File: config.mk
export PLATFORM = ihp-sg13g2
export DESIGN_NAME = sync_fifo_param_flat
export DESIGN_NICKNAME = d
export VERILOG_FILES = /design/src/rtl/sync_fifo_param_if.sv /design/src/rtl/sync_fifo_param.sv /design/src/flat_wrapper.sv
export SDC_FILE = /design/constraint.sdc
export NUM_CORES = 1
export LEC_CHECK = 0
export BUFFER_PORTS_ARGS = -buffer_cell sg13g2_buf_4
export CAP_MARGIN = 5
export CORE_MARGIN = 35
export CORE_UTILIZATION = 65
export DETAILED_ROUTE_END_ITERATION = 10
export GPL_TIMING_DRIVEN = 1
export PLACE_DENSITY = 0.87
export SLEW_MARGIN = 0
export SYNTH_ARGS = -nofsm -noshare
export SYNTH_HDL_FRONTEND = slang
export SYNTH_SLANG_ARGS = --single-unit
File: constraint.sdc
create_clock -name clk -period 2.7 [get_ports clk]
set_clock_uncertainty 0.2 [all_clocks]
set_input_delay 0.54 -clock clk [delete_from_list [all_inputs] [get_ports clk]]
set_output_delay 0.54 -clock clk [all_outputs]
set_load 0.005 [all_outputs]
File: src/rtl/sync_fifo_param_if.sv
// sync_fifo_param_if: producer/consumer handshake bundle for sync_fifo_param.
interface sync_fifo_param_if #(
  parameter int WIDTH = 8,
  parameter int DEPTH = 16
);
  logic                     wr_en;
  logic [WIDTH-1:0]         wr_data;
  logic                     rd_en;
  logic                     clr_err;
  logic [WIDTH-1:0]         rd_data;
  logic                     rd_valid;
  logic                     full;
  logic                     empty;
  logic                     almost_full;
  logic                     almost_empty;
  logic [$clog2(DEPTH):0]   count;
  logic                     overflow;
  logic                     underflow;
  modport master (
    output wr_en, wr_data, rd_en, clr_err,
    input  rd_data, rd_valid, full, empty, almost_full, almost_empty, count, overflow, underflow
  );
  modport slave (
    input  wr_en, wr_data, rd_en, clr_err,
    output rd_data, rd_valid, full, empty, almost_full, almost_empty, count, overflow, underflow
  );
endinterface

File: src/rtl/sync_fifo_param.sv
// sync_fifo_param: parametrised single-clock FIFO with thresholds and sticky error flags.
// Define SYNC_FIFO_FWFT_EN for first-word-fall-through reads; default is 1-cycle registered read.
module sync_fifo_param #(
  parameter int WIDTH     = 8,
  parameter int DEPTH     = 16,
  parameter int AF_THRESH = 14,
  parameter int AE_THRESH = 2
) (
  input logic clk,
  input logic rst,
  sync_fifo_param_if.slave bus
);
  localparam int AW = $clog2(DEPTH);
  localparam int CW = AW + 1;
  logic [WIDTH-1:0] mem_q [DEPTH];
  logic [AW-1:0]    wr_ptr_q, wr_ptr_d, rd_ptr_q, rd_ptr_d;
  logic [CW-1:0]    count_q, count_d;
  logic             ovf_q, ovf_d, unf_q, unf_d;
  logic             full, empty, wr_acc, rd_acc;
  assign full   = count_q == CW'(DEPTH);
  assign empty  = count_q == '0;
  assign wr_acc = bus.wr_en && !full;
  assign rd_acc = bus.rd_en && !empty;
  always_comb begin
    wr_ptr_d = wr_acc ? wr_ptr_q + AW'(1) : wr_ptr_q;
    rd_ptr_d = rd_acc ? rd_ptr_q + AW'(1) : rd_ptr_q;
    count_d  = (wr_acc && !rd_acc) ? count_q + CW'(1) :
               (rd_acc && !wr_acc) ? count_q - CW'(1) : count_q;
    ovf_d    = (bus.wr_en && full) || (ovf_q && !bus.clr_err);
    unf_d    = (bus.rd_en && empty) || (unf_q && !bus.clr_err);
  end
  always_ff @(posedge clk) begin
    if (rst) begin
      wr_ptr_q <= '0;
      rd_ptr_q <= '0;
      count_q  <= '0;
      ovf_q    <= 1'b0;
      unf_q    <= 1'b0;
    end else begin
      wr_ptr_q <= wr_ptr_d;
      rd_ptr_q <= rd_ptr_d;
      count_q  <= count_d;
      ovf_q    <= ovf_d;
      unf_q    <= unf_d;
    end
  end
  // Storage is deliberately not reset; the pointers alone define what is valid.
  always_ff @(posedge clk) begin
    if (!rst && wr_acc) mem_q[wr_ptr_q] <= bus.wr_data;
  end
`ifdef SYNC_FIFO_FWFT_EN
  assign bus.rd_data  = mem_q[rd_ptr_q];
  assign bus.rd_valid = !empty;
`else
  logic [WIDTH-1:0] rd_data_q;
  logic             rd_valid_q;
  always_ff @(posedge clk) begin
    if (rst) begin
      rd_data_q  <= '0;
      rd_valid_q <= 1'b0;
    end else begin
      rd_data_q  <= rd_acc ? mem_q[rd_ptr_q] : rd_data_q;
      rd_valid_q <= rd_acc;
    end
  end
  assign bus.rd_data  = rd_data_q;
  assign bus.rd_valid = rd_valid_q;
`endif
  assign bus.full         = full;
  assign bus.empty        = empty;
  assign bus.almost_full  = count_q >= CW'(AF_THRESH);
  assign bus.almost_empty = count_q <= CW'(AE_THRESH);
  assign bus.count        = count_q;
  assign bus.overflow     = ovf_q;
  assign bus.underflow    = unf_q;
endmodule

File: src/flat_wrapper.sv
// flat-port wrapper written by rule: the top's interface ports become plain ports
module sync_fifo_param_flat 
#(
  parameter int WIDTH     = 8,
  parameter int DEPTH     = 16,
  parameter int AF_THRESH = 14,
  parameter int AE_THRESH = 2
)
  (clk, rst, bus_wr_en, bus_wr_data, bus_rd_en, bus_clr_err, bus_rd_data, bus_rd_valid, bus_full, bus_empty, bus_almost_full, bus_almost_empty, bus_count, bus_overflow, bus_underflow);
  sync_fifo_param_if #(.WIDTH(WIDTH), .DEPTH(DEPTH)) bus_i ();
  input logic clk;
  input logic rst;
  input wire logic [$bits(bus_i.wr_en)-1:0] bus_wr_en;
  input wire logic [$bits(bus_i.wr_data)-1:0] bus_wr_data;
  input wire logic [$bits(bus_i.rd_en)-1:0] bus_rd_en;
  input wire logic [$bits(bus_i.clr_err)-1:0] bus_clr_err;
  output wire logic [$bits(bus_i.rd_data)-1:0] bus_rd_data;
  output wire logic [$bits(bus_i.rd_valid)-1:0] bus_rd_valid;
  output wire logic [$bits(bus_i.full)-1:0] bus_full;
  output wire logic [$bits(bus_i.empty)-1:0] bus_empty;
  output wire logic [$bits(bus_i.almost_full)-1:0] bus_almost_full;
  output wire logic [$bits(bus_i.almost_empty)-1:0] bus_almost_empty;
  output wire logic [$bits(bus_i.count)-1:0] bus_count;
  output wire logic [$bits(bus_i.overflow)-1:0] bus_overflow;
  output wire logic [$bits(bus_i.underflow)-1:0] bus_underflow;
  assign bus_i.wr_en = bus_wr_en;
  assign bus_i.wr_data = bus_wr_data;
  assign bus_i.rd_en = bus_rd_en;
  assign bus_i.clr_err = bus_clr_err;
  assign bus_rd_data = bus_i.rd_data;
  assign bus_rd_valid = bus_i.rd_valid;
  assign bus_full = bus_i.full;
  assign bus_empty = bus_i.empty;
  assign bus_almost_full = bus_i.almost_full;
  assign bus_almost_empty = bus_i.almost_empty;
  assign bus_count = bus_i.count;
  assign bus_overflow = bus_i.overflow;
  assign bus_underflow = bus_i.underflow;
  sync_fifo_param #(.WIDTH(WIDTH), .DEPTH(DEPTH), .AF_THRESH(AF_THRESH), .AE_THRESH(AE_THRESH)) u_core (.clk(clk), .rst(rst), .bus(bus_i));
endmodule
# Yosys cells after proc, flatten, opt, wreduce, memory -nomap -nowiden
# Memory sizes are Yosys's and may differ from the RTL's. A register that Yosys moved wholly into a read port is not among the register bits.
# Cells that the tools add are included.
# Widths: inputs -> output; s select.
totals:
  regBits: 16
  latchBits: 0
  mem_bits_rw: 128
  mem_bits_ro: 0
  input_bits: 13
  output_inout_bits: 20
  word_cells: 37
  n_memories: 1
op_classes:
  addsub: 4
  n_mul: 0
  div_mod_pow: 0
  magnitude_cmp: 2
  n_eq_ne: 1
  shift: 0
  mux: 4
  bitwise_logic: 0
  n_reduce_logical: 19
memory_table:
  columns: ["name", "depth", "word_bits", "read_ports", "rd_ports_with_merged_regs", "write_ports", "line_no", "source"]
  rows:
  - ["u_core.mem_q", 16, 8, 1, 1, 1, "sync_fifo_param.sv:15", "logic [WIDTH-1:0] mem_q [DEPTH];"]
ops:
  columns: ["op", "count"]
  rows:
  - ["$mux 5", 2]
  - ["$logic_and 1x1->1", 9]
  - ["$add 4x1->4 const B", 2]
  - ["$logic_not 1->1", 6]
  - ["$add 5x1->5 const B", 1]
  - ["$eq 5x5->1 const B", 1]
  - ["$ge 5x4->1 const B", 1]
  - ["$le 5x2->1 const B", 1]
  - ["$logic_not 5->1", 1]
  - ["$sub 5x1->5 const B", 1]
  - ["$logic_or 1x1->1", 2]
  - ["$mux 1", 2]
  - ["$reduce_bool 2->1", 1]

# Logic depth before layout (Yosys ltp)
# Gate-level depths: netlist of the first run.
depth:
  word_depth: 7
  mapped_depth: 8

# Worst setup path after synthesis of the first run
# No wires, ideal clock.
synth_timing:
  kind: "input port to flip-flop"
  from: "input port rst"
  to: "memory u_core.mem_q[6][0]"
  setup_time_ps: 122
  arrival_ps: 1340
  setup_slack_ps: 1038
  cell_stages: 5
  n_path_buf: 2
  cell_sequence: "buf_1 nand3b_1 nor4_1 buf_2 mux2_1"
synth_between:
  elab_chain_cells: 4
synth_lines:
  columns: ["item", "line_no", "source"]
  rows:
  - ["start, declared", "flat_wrapper.sv:12", "input logic rst;"]
  - ["$logic_not 1->1", "sync_fifo_param.sv:49", "if (!rst && wr_acc) mem_q[wr_ptr_q] <= bus.wr_data;"]
  - ["$logic_and 1x1->1", "sync_fifo_param.sv:49", null]
  - ["$mux 1", "sync_fifo_param.sv:49", null]
  - ["$mux 1 (implied by the code)", "sync_fifo_param.sv:49", null]
  - ["end, declared", "sync_fifo_param.sv:15", null]
# Every way passes these cells.

# Worst setup path in the final report of the first run
layout_timing:
  from: "register u_core.count_q[0], in the netlist u_core.bus.count[0]"
  to: "memory u_core.mem_q[2][6]"
layout_between:
  elab_chain_cells: 6
layout_lines:
  columns: ["item", "line_no", "source"]
  rows:
  - ["start, declared", "sync_fifo_param.sv:17", "logic [CW-1:0] count_q, count_d;"]
  - ["start signal, assigned", "sync_fifo_param.sv:42", "count_q <= count_d;"]
  - ["$eq 5x5->1", "sync_fifo_param.sv:20", "assign full = count_q == CW'(DEPTH);"]
  - ["$logic_not 1->1", "sync_fifo_param.sv:22", "assign wr_acc = bus.wr_en && !full;"]
  - ["$logic_and 1x1->1", "sync_fifo_param.sv:22", null]
  - ["$logic_and 1x1->1", "sync_fifo_param.sv:49", null]
  - ["$mux 1", "sync_fifo_param.sv:49", null]
  - ["$mux 1 (implied by the code)", "sync_fifo_param.sv:49", null]
# Every way passes these cells.

==> results of run 1 <==
Yosys cell counts (3+ instances only):
cell and count:
a21o_1 10, nor2b_1 6, nor3_1 3, inv_1 9, nand4_1 7, a22oi_1 18, mux2_2 16, mux4_1 32
nand2_1 15, o21ai_1 9, nor4_1 3, nor2_1 16, nand3b_1 3, buf_4 3, dfrbpq_1 152, buf_2 19
buf_8 16, mux2_1 117, nor3_2 9, a21oi_1 18, buf_1 24, nand3_1 6
per-layer routing:
layer / vias up / wire, um / share of wire [%]
Metal2: 2216 / 11900 / 51
Metal1: 2371 / - / -
Metal4: 2 / 942 / 4.0
Metal5: - / 10 / 0.043
Metal3: 172 / 10400 / 45
cells by family after synthesis:
group | synth area share [%]
mux | 27.4
flops | 55.7
simple gates | 6.02
buf+inv | 6.11
compound gates | 4.46
xor+xnor | 0.217
other cells | 0.0543
per-stage QoR:
step           util (%)  hold WS, ps
2_1_floorplan         -         85.5
3_3_place_gp       72.5         91.1
3_5_place_dp       72.5         95.1
4_1_cts            80.2          105
5_1_grt            80.2         97.9
6_report           80.2          105
state kept, by name (all words and copies together) (netlist names):
signal / count
u_core.bus.underflow: 1
u_core.mem_q: 128
u_core.bus.rd_valid: 1
u_core.bus.rd_data: 8
u_core.bus.overflow: 1
u_core.wr_ptr_q: 4
u_core.bus.count: 5
u_core.rd_ptr_q: 4
area by class of cell:
cell class                 instances  area (um^2)  share of cell area, %
timing repair buffer              79          806                   5.02
multi-input combinational        304         5090                   31.7
clock buffer                      49         1500                   9.38
sequential                       152         7450                   46.4
clock inverter                     8         43.5                  0.271
inverter                           9         49.0                  0.305
tie                              152         1100                   6.88
report_power, final:
part	switching (W)	total, W	internal [W]
clock	0.000780	0.00254	0.00176
sequential	0.0000726	0.00337	0.00329
combinational	0.000208	0.000460	0.000253
worst register-to-register path: cells and delay by family (launching register included):
family,cells,stage delay (ps)
buf+inv,2,500
simple gates,2,410
compound gates,1,410
flops,1,250
mux,1,190
final timing paths:
check	from	to	slack (ps)	depth (start not counted)
worst max-delay path	u_core.bus.count[0]$_SDFFE_PP0P_	u_core.mem_q[2][6]$_DFFE_PP_	620	6
worst min-delay path	u_core.bus.rd_data[4]$_SDFFE_PP0P_	u_core.bus.rd_data[4]$_SDFFE_PP0P_	110	2
worst max register to register	u_core.bus.count[0]$_SDFFE_PP0P_	u_core.mem_q[2][6]$_DFFE_PP_	620	6
worst min register to register	u_core.bus.rd_data[4]$_SDFFE_PP0P_	u_core.bus.rd_data[4]$_SDFFE_PP0P_	110	2
==> flow_metrics.env, run 1 <==
export IMPL_cts_resized=0
export IMPL_outcome="complete, but fails checks"
export IMPL_instances_no_fill=753
export IMPL_io_pins=33
export IMPL_antennaDiodeCount=0
export IMPL_insertion_delay_ps=370
export IMPL_fp_dieH_um=213
export IMPL_cts_tree="built"
export IMPL_dr_pass1_iters=5
export IMPL_die_w_um=213
export IMPL_yosysTopAreaCellShare_pct=55.7
export IMPL_htreeDepth=5
export IMPL_io_buffers=32
export IMPL_ys_flop_type="dfrbpq_1"
export IMPL_hold_violations=0
export IMPL_rsz0062_at_grt="no"
export IMPL_synth_area_leaders="dfrbpq_1 56%, mux2_1 16%, mux4_1 9.1%, buf_8 2.8%, mux2_2 2.4%"
export IMPL_violations="max-fanout violations"
export IMPL_start_util_pct=66.8
export IMPL_criticalPathCategory="reg -> reg"
export IMPL_path_buf_inv=2
export IMPL_post_drt_wl_per_cell_um=30.9
export IMPL_core_area_um2=20000
export IMPL_fmaxAchievable_mhz=480
export IMPL_tapCellCount=0
export IMPL_use_metal3_pct=11.1
export IMPL_synth_cell_type_count=34
export IMPL_drv_slew=0
export IMPL_crit_path_cell_trace="or4_1 > o21ai_1 > buf_1 > nor4_1 > buf_1 > mux2_1"
export IMPL_cts_hold_buf=0
export IMPL_tns_ps=0
export IMPL_busiest_layer="Metal2"
export IMPL_metal2_usage_pct=16.6
export IMPL_ys_ff_latch=152
export IMPL_clockRootBuffer="buf_8"
export IMPL_preCtsSetupSlack_ps=631
export IMPL_clock_sinks=152
export IMPL_worst_slack_ps=617
export IMPL_cp_common_cell="buf_1"
export IMPL_startpoint_type="register"
export IMPL_cp_slowest_cell="o21ai_1"
export IMPL_ir_worst_vdd_uv=4080
export IMPL_leakage_nw=385
export IMPL_grt_overflow_total=0
export IMPL_via_count=4761
export IMPL_cts_setup_buffers=0
export IMPL_nFillCells=637
export IMPL_dp_hpwl_mm=16.0
export IMPL_layout_drive_gt1_share_pct=14.5
export IMPL_syn_cell_area_um2=13400
export IMPL_syn_inst=528
export IMPL_tightest_slew_ps=525
export IMPL_area_delta_synth_final_pct=20.1
export IMPL_drcViolationCount=0
export IMPL_grt_pass1_vias=4992
export IMPL_critPathRequiredTime_ps=2750
export IMPL_hold_class="reg -> reg"
export IMPL_crit_path_max_incr_delay_ps=410
export IMPL_fin_area_um2=16000
export IMPL_syn_avg_cell_area_um2=25.3
export IMPL_clkTransAtPathRegs_ps=30
export IMPL_end_kind="register"
export IMPL_power_total_w=0.00637
export IMPL_ys_warn_count=1
export IMPL_viasPerCell=6.32
export IMPL_crit_family="buffers and inverters"
export IMPL_drv_fanout=1
export IMPL_die_area_um2=45500
export IMPL_grt_pass1_wl_mm=35.8
export IMPL_metal4_usage_pct=0.344
export IMPL_yosys_area_top_type="dfrbpq_1"
export IMPL_drt_total_wl_mm=23.3
export IMPL_cts_buffers=49
export IMPL_fin_nets=760
export IMPL_power_density_nw_per_um2=397
export IMPL_placed_cell_area_um2=14500
export IMPL_place_gp_congestion=0.535
export IMPL_setup_violations=0
export IMPL_dp_cells=696
export IMPL_period_minus_slack_ps=2080
export IMPL_antenna_found_initial=0
export IMPL_post_route_period_util_pct=77.1
export IMPL_cp_max_fo=8
export IMPL_layout_common_cells="152 x dfrbpq_1, 152 x tiehi, 117 x mux2_1, 47 x buf_1, 33 x buf_8"
export IMPL_grt_util_all_layers_pct=6.87
export IMPL_num_rows=37
export IMPL_yosysSeqAreaShare_pct=55.7
export IMPL_grt_max_degree=17
export IMPL_worstPathArrival_ps=2130
export IMPL_drtIter0Drc=336
export IMPL_final_antenna_net_count=0
export IMPL_cts_buffer_depth=3
export IMPL_maxCapViolCount=0
export IMPL_slew_headroom_pct=79.1
Note: power is estimated with default switching activity, not from simulation.
==> inputs of run 2 (changes only) <==
CORE_UTILIZATION = 55   (was 65)
PLACE_DENSITY = 0.78   (was 0.87)
clock period = 1.9 ns   (was 2.7 ns; I/O delays follow)
==> flow_metrics.env, run 2 (synthesis results as in run 1) <==
export IMPL_outcome="complete, but fails checks"
export IMPL_violations="max-fanout violations"
export IMPL_criticalPathCategory="reg -> reg"
export IMPL_die_w_um=226
export IMPL_largest_reg_flops=128
export IMPL_slew_headroom_pct=81.3
export IMPL_period_minus_slack_ps=1800
export IMPL_nFillCells=989
export IMPL_drtIter0Drc=148
export IMPL_cts_setup_buffers=0
export IMPL_setup_violations=0
export IMPL_r2r_end="u_core.mem_q[12][7]$_DFFE_PP_"
export IMPL_reg2reg_from="u_core.bus.count[0]$_SDFFE_PP0P_"
export IMPL_htreeDepth=5
export IMPL_min_from="bus_wr_data[5]"
export IMPL_layout_common_cells="152 x dfrbpq_1, 152 x tiehi, 117 x mux2_1, 42 x buf_1, 35 x buf_4"
export IMPL_num_rows=40
export IMPL_antennaDiodeCount=0
export IMPL_clock_sinks=152
export IMPL_final_antenna_net_count=0
export IMPL_cts_buffer_depth=3
export IMPL_critPathRequiredTime_ps=1950
export IMPL_dp_cells=708
export IMPL_regMostFlops="u_core.mem_q"
export IMPL_start_util_pct=56.8
export IMPL_hold_violations=0
export IMPL_end_kind="register"
export IMPL_grt_pass1_wl_mm=35.5
export IMPL_grt_pass1_vias=4950
export IMPL_drv_slew=0
export IMPL_r2r_slack_ps=100
export IMPL_fin_util_pct=69.2
export IMPL_dp_hpwl_mm=16.4
export IMPL_clkTransAtPathRegs_ps=30
export IMPL_grt_max_degree=17
export IMPL_holdWs_ps=26.8
export IMPL_hold_class="in -> reg"
export IMPL_worstPathArrival_ps=1850
export IMPL_r2r_worst_path_cells=6
export IMPL_route_layer_metal2_wl_mm=12.5
export IMPL_viasPerCell=5.98
export IMPL_clockRootBuffer="buf_8"
export IMPL_tapCellCount=0
export IMPL_layout_drive_gt1_share_pct=16.5
export IMPL_min_path_cells=2
export IMPL_core_area_um2=23500
export IMPL_cts_tree="built"
export IMPL_ir_worst_vdd_uv=5780
export IMPL_dr_pass1_iters=4
export IMPL_top_layer="Metal4"
export IMPL_antenna_found_initial=0
export IMPL_routed_wl_metal4_um=453
export IMPL_place_gp_congestion=0.497
export IMPL_grt_util_all_layers_pct=6.08
export IMPL_tightest_slew_ps=468
export IMPL_tns_ps=0
export IMPL_rsz0062_at_grt="no"
export IMPL_whs_endpoint="u_core.mem_q[3][5]$_DFFE_PP_"
export IMPL_area_delta_synth_final_pct=21.7
export IMPL_drt_total_wl_mm=23.3
export IMPL_via_count=4598
export IMPL_wl_metal3_mm=10.3
export IMPL_instances_no_fill=769
export IMPL_drv_fanout=1
export IMPL_drcViolationCount=0
export IMPL_io_buffers=32
export IMPL_cp_max_fo=8
export IMPL_post_route_period_util_pct=94.7
export IMPL_power_density_nw_per_um2=557
export IMPL_power_total_w=0.00905
export IMPL_io_pins=33
export IMPL_insertion_delay_ps=380
export IMPL_die_area_um2=51000
export IMPL_grt_overflow_total=0
export IMPL_multiInputGateArea_um2=5090
export IMPL_cts_buffers=49
export IMPL_startpoint_type="register"
export IMPL_leakage_nw=576
export IMPL_fmaxAchievable_mhz=556
export IMPL_post_drt_wl_per_cell_um=30.2
export IMPL_fin_nets=776
export IMPL_fp_dieH_um=226
export IMPL_maxCapViolCount=0
export IMPL_regArea_um2=7450
==> run 2: routing by layer <==
| metal | up-vias | global-route usage (%) |
|---|---|---|
| Metal3 | 71 | 9.88 |
| Metal5 | - | 0 |
| Metal1 | 2406 | - |
| Metal4 | 0 | 0.0335 |
| Metal2 | 2121 | 14.9 |
==> run 2: worst max-delay path by stage <==
stage | from | endpoint | slack [ps] | depth (start not counted)
6_report | u_core.bus.count[0]$_SDFFE_PP0P_ | u_core.mem_q[12][7]$_DFFE_PP_ | 100 | 6
5_1_grt | u_core.bus.count[0]$_SDFFE_PP0P_ | u_core.mem_q[12][3]$_DFFE_PP_ | 10 | 6
4_1_cts | u_core.bus.count[0]$_SDFFE_PP0P_ | bus_full | 30 | 4
3_5_place_dp | bus_wr_en | u_core.mem_q[15][4]$_DFFE_PP_ | 120 | 5
3_3_place_gp | bus_wr_en | u_core.mem_q[15][0]$_DFFE_PP_ | 120 | 5
2_1_floorplan | rst | u_core.mem_q[6][0]$_DFFE_PP_ | 400 | 5
==> run 2: layout make-up <==
type | instances | area share [%]
clock buffer | 49 | 9.25
clock inverter | 8 | 0.268
inverter | 9 | 0.301
multi-input combinational | 304 | 31.3
sequential | 152 | 45.8
tie | 152 | 6.78
timing repair buffer | 95 | 6.27
==> run 2: what timing repair did <==
| action | in CTS | in global routing |
|---|---|---|
| hold endpoints to repair | 2 | 2 |
| hold buffers | 2 | 2 |
| resized for setup | 0 | 1 |
| setup endpoints to repair | 0 | 1 |
==> run 2: worst max-delay path, cell delays in order (launching register included) <==
cell,delay (ps)
dfrbpq_1,230
or4_1,240
o21ai_1,310
buf_2,250
nor3_2,80
buf_2,170
mux2_2,180
==> run 2: stage by stage <==
| stage | instance area [um^2] | setup slack [ps] |
|---|---|---|
| floorplan | 14500 | 398 |
| global placement | 14600 | 123 |
| detailed placement | 14600 | 123 |
| CTS | 16200 | 34.3 |
| global route | 16300 | 14.7 |
| finish | 16300 | 101 |
==> run 2: power by group <==
part | internal (W) | total, W | switching, W
logic | 0.000369 | 0.000654 | 0.000285
registers | 0.00468 | 0.00478 | 0.0000998
clock network | 0.00251 | 0.00362 | 0.00111
total | 0.00756 | 0.00905 | 0.00149
==> inputs of run 3 (changes only) <==
CORE_UTILIZATION = 65   (was 55)
PLACE_DENSITY = 0.87   (was 0.78)
clock period = 2.2 ns   (was 1.9 ns; I/O delays follow)
==> flow_metrics.env, run 3 (synthesis results as in run 1) <==
export IMPL_worst_slack_ps=209
export IMPL_grt_max_degree=17
export IMPL_cp_max_fo=8
export IMPL_maxCapViolCount=0
export IMPL_cp_common_cell="buf_1"
export IMPL_die_area_um2=45500
export IMPL_drcViolationCount=0
export IMPL_fp_dieH_um=213
export IMPL_hold_class="in -> reg"
export IMPL_start_util_pct=66.8
export IMPL_grt_overflow_total=0
export IMPL_worstPathArrival_ps=2030
export IMPL_outcome="complete, but fails checks"
export IMPL_grt_pass1_vias=5081
export IMPL_regMostFlops="u_core.mem_q"
export IMPL_crit_path_max_incr_delay_ps=390
export IMPL_grt_util_all_layers_pct=7.07
export IMPL_largest_reg_flops=128
export IMPL_criticalPathCategory="reg -> reg"
export IMPL_tightest_slew_ps=553
export IMPL_tns_ps=0
export IMPL_post_drt_wl_per_cell_um=31.7
export IMPL_io_pins=33
export IMPL_violations="max-fanout violations"
export IMPL_slew_headroom_pct=77.9
export IMPL_cts_hold_buf=0
export IMPL_io_buffers=32
export IMPL_cts_setup_buffers=0
export IMPL_final_antenna_net_count=0
export IMPL_end_kind="register"
export IMPL_clockRootBuffer="buf_8"
export IMPL_dp_hpwl_mm=16.5
export IMPL_layout_drive_gt1_share_pct=14.8
export IMPL_insertion_delay_ps=370
export IMPL_via_count=4758
export IMPL_fmaxAchievable_mhz=502
export IMPL_drtIter0Drc=309
export IMPL_dr_pass1_iters=5
export IMPL_fin_nets=766
export IMPL_fin_area_um2=16100
export IMPL_crit_family="simple AND/OR/NAND/NOR gates"
export IMPL_core_area_um2=20000
export IMPL_clock_sinks=152
export IMPL_crit_path_cell_trace="or4_1 > o21ai_1 > buf_1 > buf_1 > nor3_2 > mux2_1"
export IMPL_die_w_um=213
export IMPL_fin_util_pct=80.4
export IMPL_cts_buffer_depth=3
export IMPL_p_clk_share_pct=39.9
export IMPL_clkTransAtPathRegs_ps=30
export IMPL_drv_slew=0
export IMPL_antennaDiodeCount=0
export IMPL_antenna_found_initial=0
export IMPL_cts_buffers=49
export IMPL_pwr_share_comb_pct=7.3
export IMPL_pwr_share_seq_pct=52.8
export IMPL_power_density_nw_per_um2=487
export IMPL_num_rows=37
export IMPL_p_sw_w=0.00132
export IMPL_place_gp_congestion=0.531
export IMPL_holdWs_ps=66.3
export IMPL_leakage_nw=384
export IMPL_preCtsSetupSlack_ps=213
export IMPL_period_minus_slack_ps=1990
export IMPL_switching_share_pct=16.8
export IMPL_nFillCells=635
export IMPL_post_route_period_util_pct=90.5
export IMPL_placed_cell_area_um2=14500
export IMPL_layout_common_cells="152 x dfrbpq_1, 152 x tiehi, 117 x mux2_1, 50 x buf_1, 33 x buf_8"
export IMPL_area_delta_synth_final_pct=20.4
export IMPL_cts_resized=0
export IMPL_path_buf_inv=2
export IMPL_drt_total_wl_mm=24.0
export IMPL_ir_worst_vdd_uv=3680
export IMPL_hold_violations=0
export IMPL_cts_tree="built"
export IMPL_critPathRequiredTime_ps=2240
export IMPL_cp_slowest_cell="nor3_2"
export IMPL_setup_violations=0
export IMPL_viasPerCell=6.27
export IMPL_grt_pass1_wl_mm=36.9
export IMPL_tapCellCount=0
export IMPL_startpoint_type="register"
export IMPL_rsz0062_at_grt="no"
export IMPL_drv_fanout=1
export IMPL_htreeDepth=5
export IMPL_internal_power_w=0.00652
## run 3: cell types whose count changed in the layout (fill, tap and decap cells not counted), sizes merged
cell	change
buf	-6
dlygate4sd3	-4
## run 3: final timing paths
path	from	to	slack, ps	cells past startpoint
max reg2reg	u_core.bus.count[2]$_SDFFE_PP0P_	u_core.mem_q[13][4]$_DFFE_PP_	210	6
min	bus_wr_data[2]	u_core.mem_q[10][2]$_DFFE_PP_	70	2
max	u_core.bus.count[2]$_SDFFE_PP0P_	u_core.mem_q[13][4]$_DFFE_PP_	210	6
min reg2reg	u_core.bus.rd_data[1]$_SDFFE_PP0P_	u_core.bus.rd_data[1]$_SDFFE_PP0P_	100	2
## run 3: routing by layer
metal | track usage (%) | wire length [um]
Metal2 | 17.5 | 12700
Metal3 | 11.2 | 10300
Metal4 | 0.220 | 960
Metal5 | 0 | 46
## run 3: power by group through the flow
stage,clock network [W],registers [W],logic (W)
detailed placement,0,0.00416,0.000549
finish,0.00313,0.00414,0.000571
CTS,0.00314,0.00414,0.000565
floorplan,0,0.00412,0.000436
global route,0.00327,0.00415,0.000616
global placement,0,0.00415,0.000538
## run 3: stage by stage
stage | power [W] | std cells
floorplan | 0.00456 | 679
global placement | 0.00469 | 702
detailed placement | 0.00471 | 702
CTS | 0.00784 | 759
global route | 0.00803 | 759
finish | 0.00784 | 759
## run 3: layout make-up
type	instances	area (um^2)	area share [%]
tie cells	152	1100	6.86
multi-input cells	304	5090	31.6
clock buffers	49	1500	9.35
inverters	9	49.0	0.304
clock inverters	8	43.5	0.271
flip-flops and latches	152	7450	46.3
repair buffers	85	855	5.31
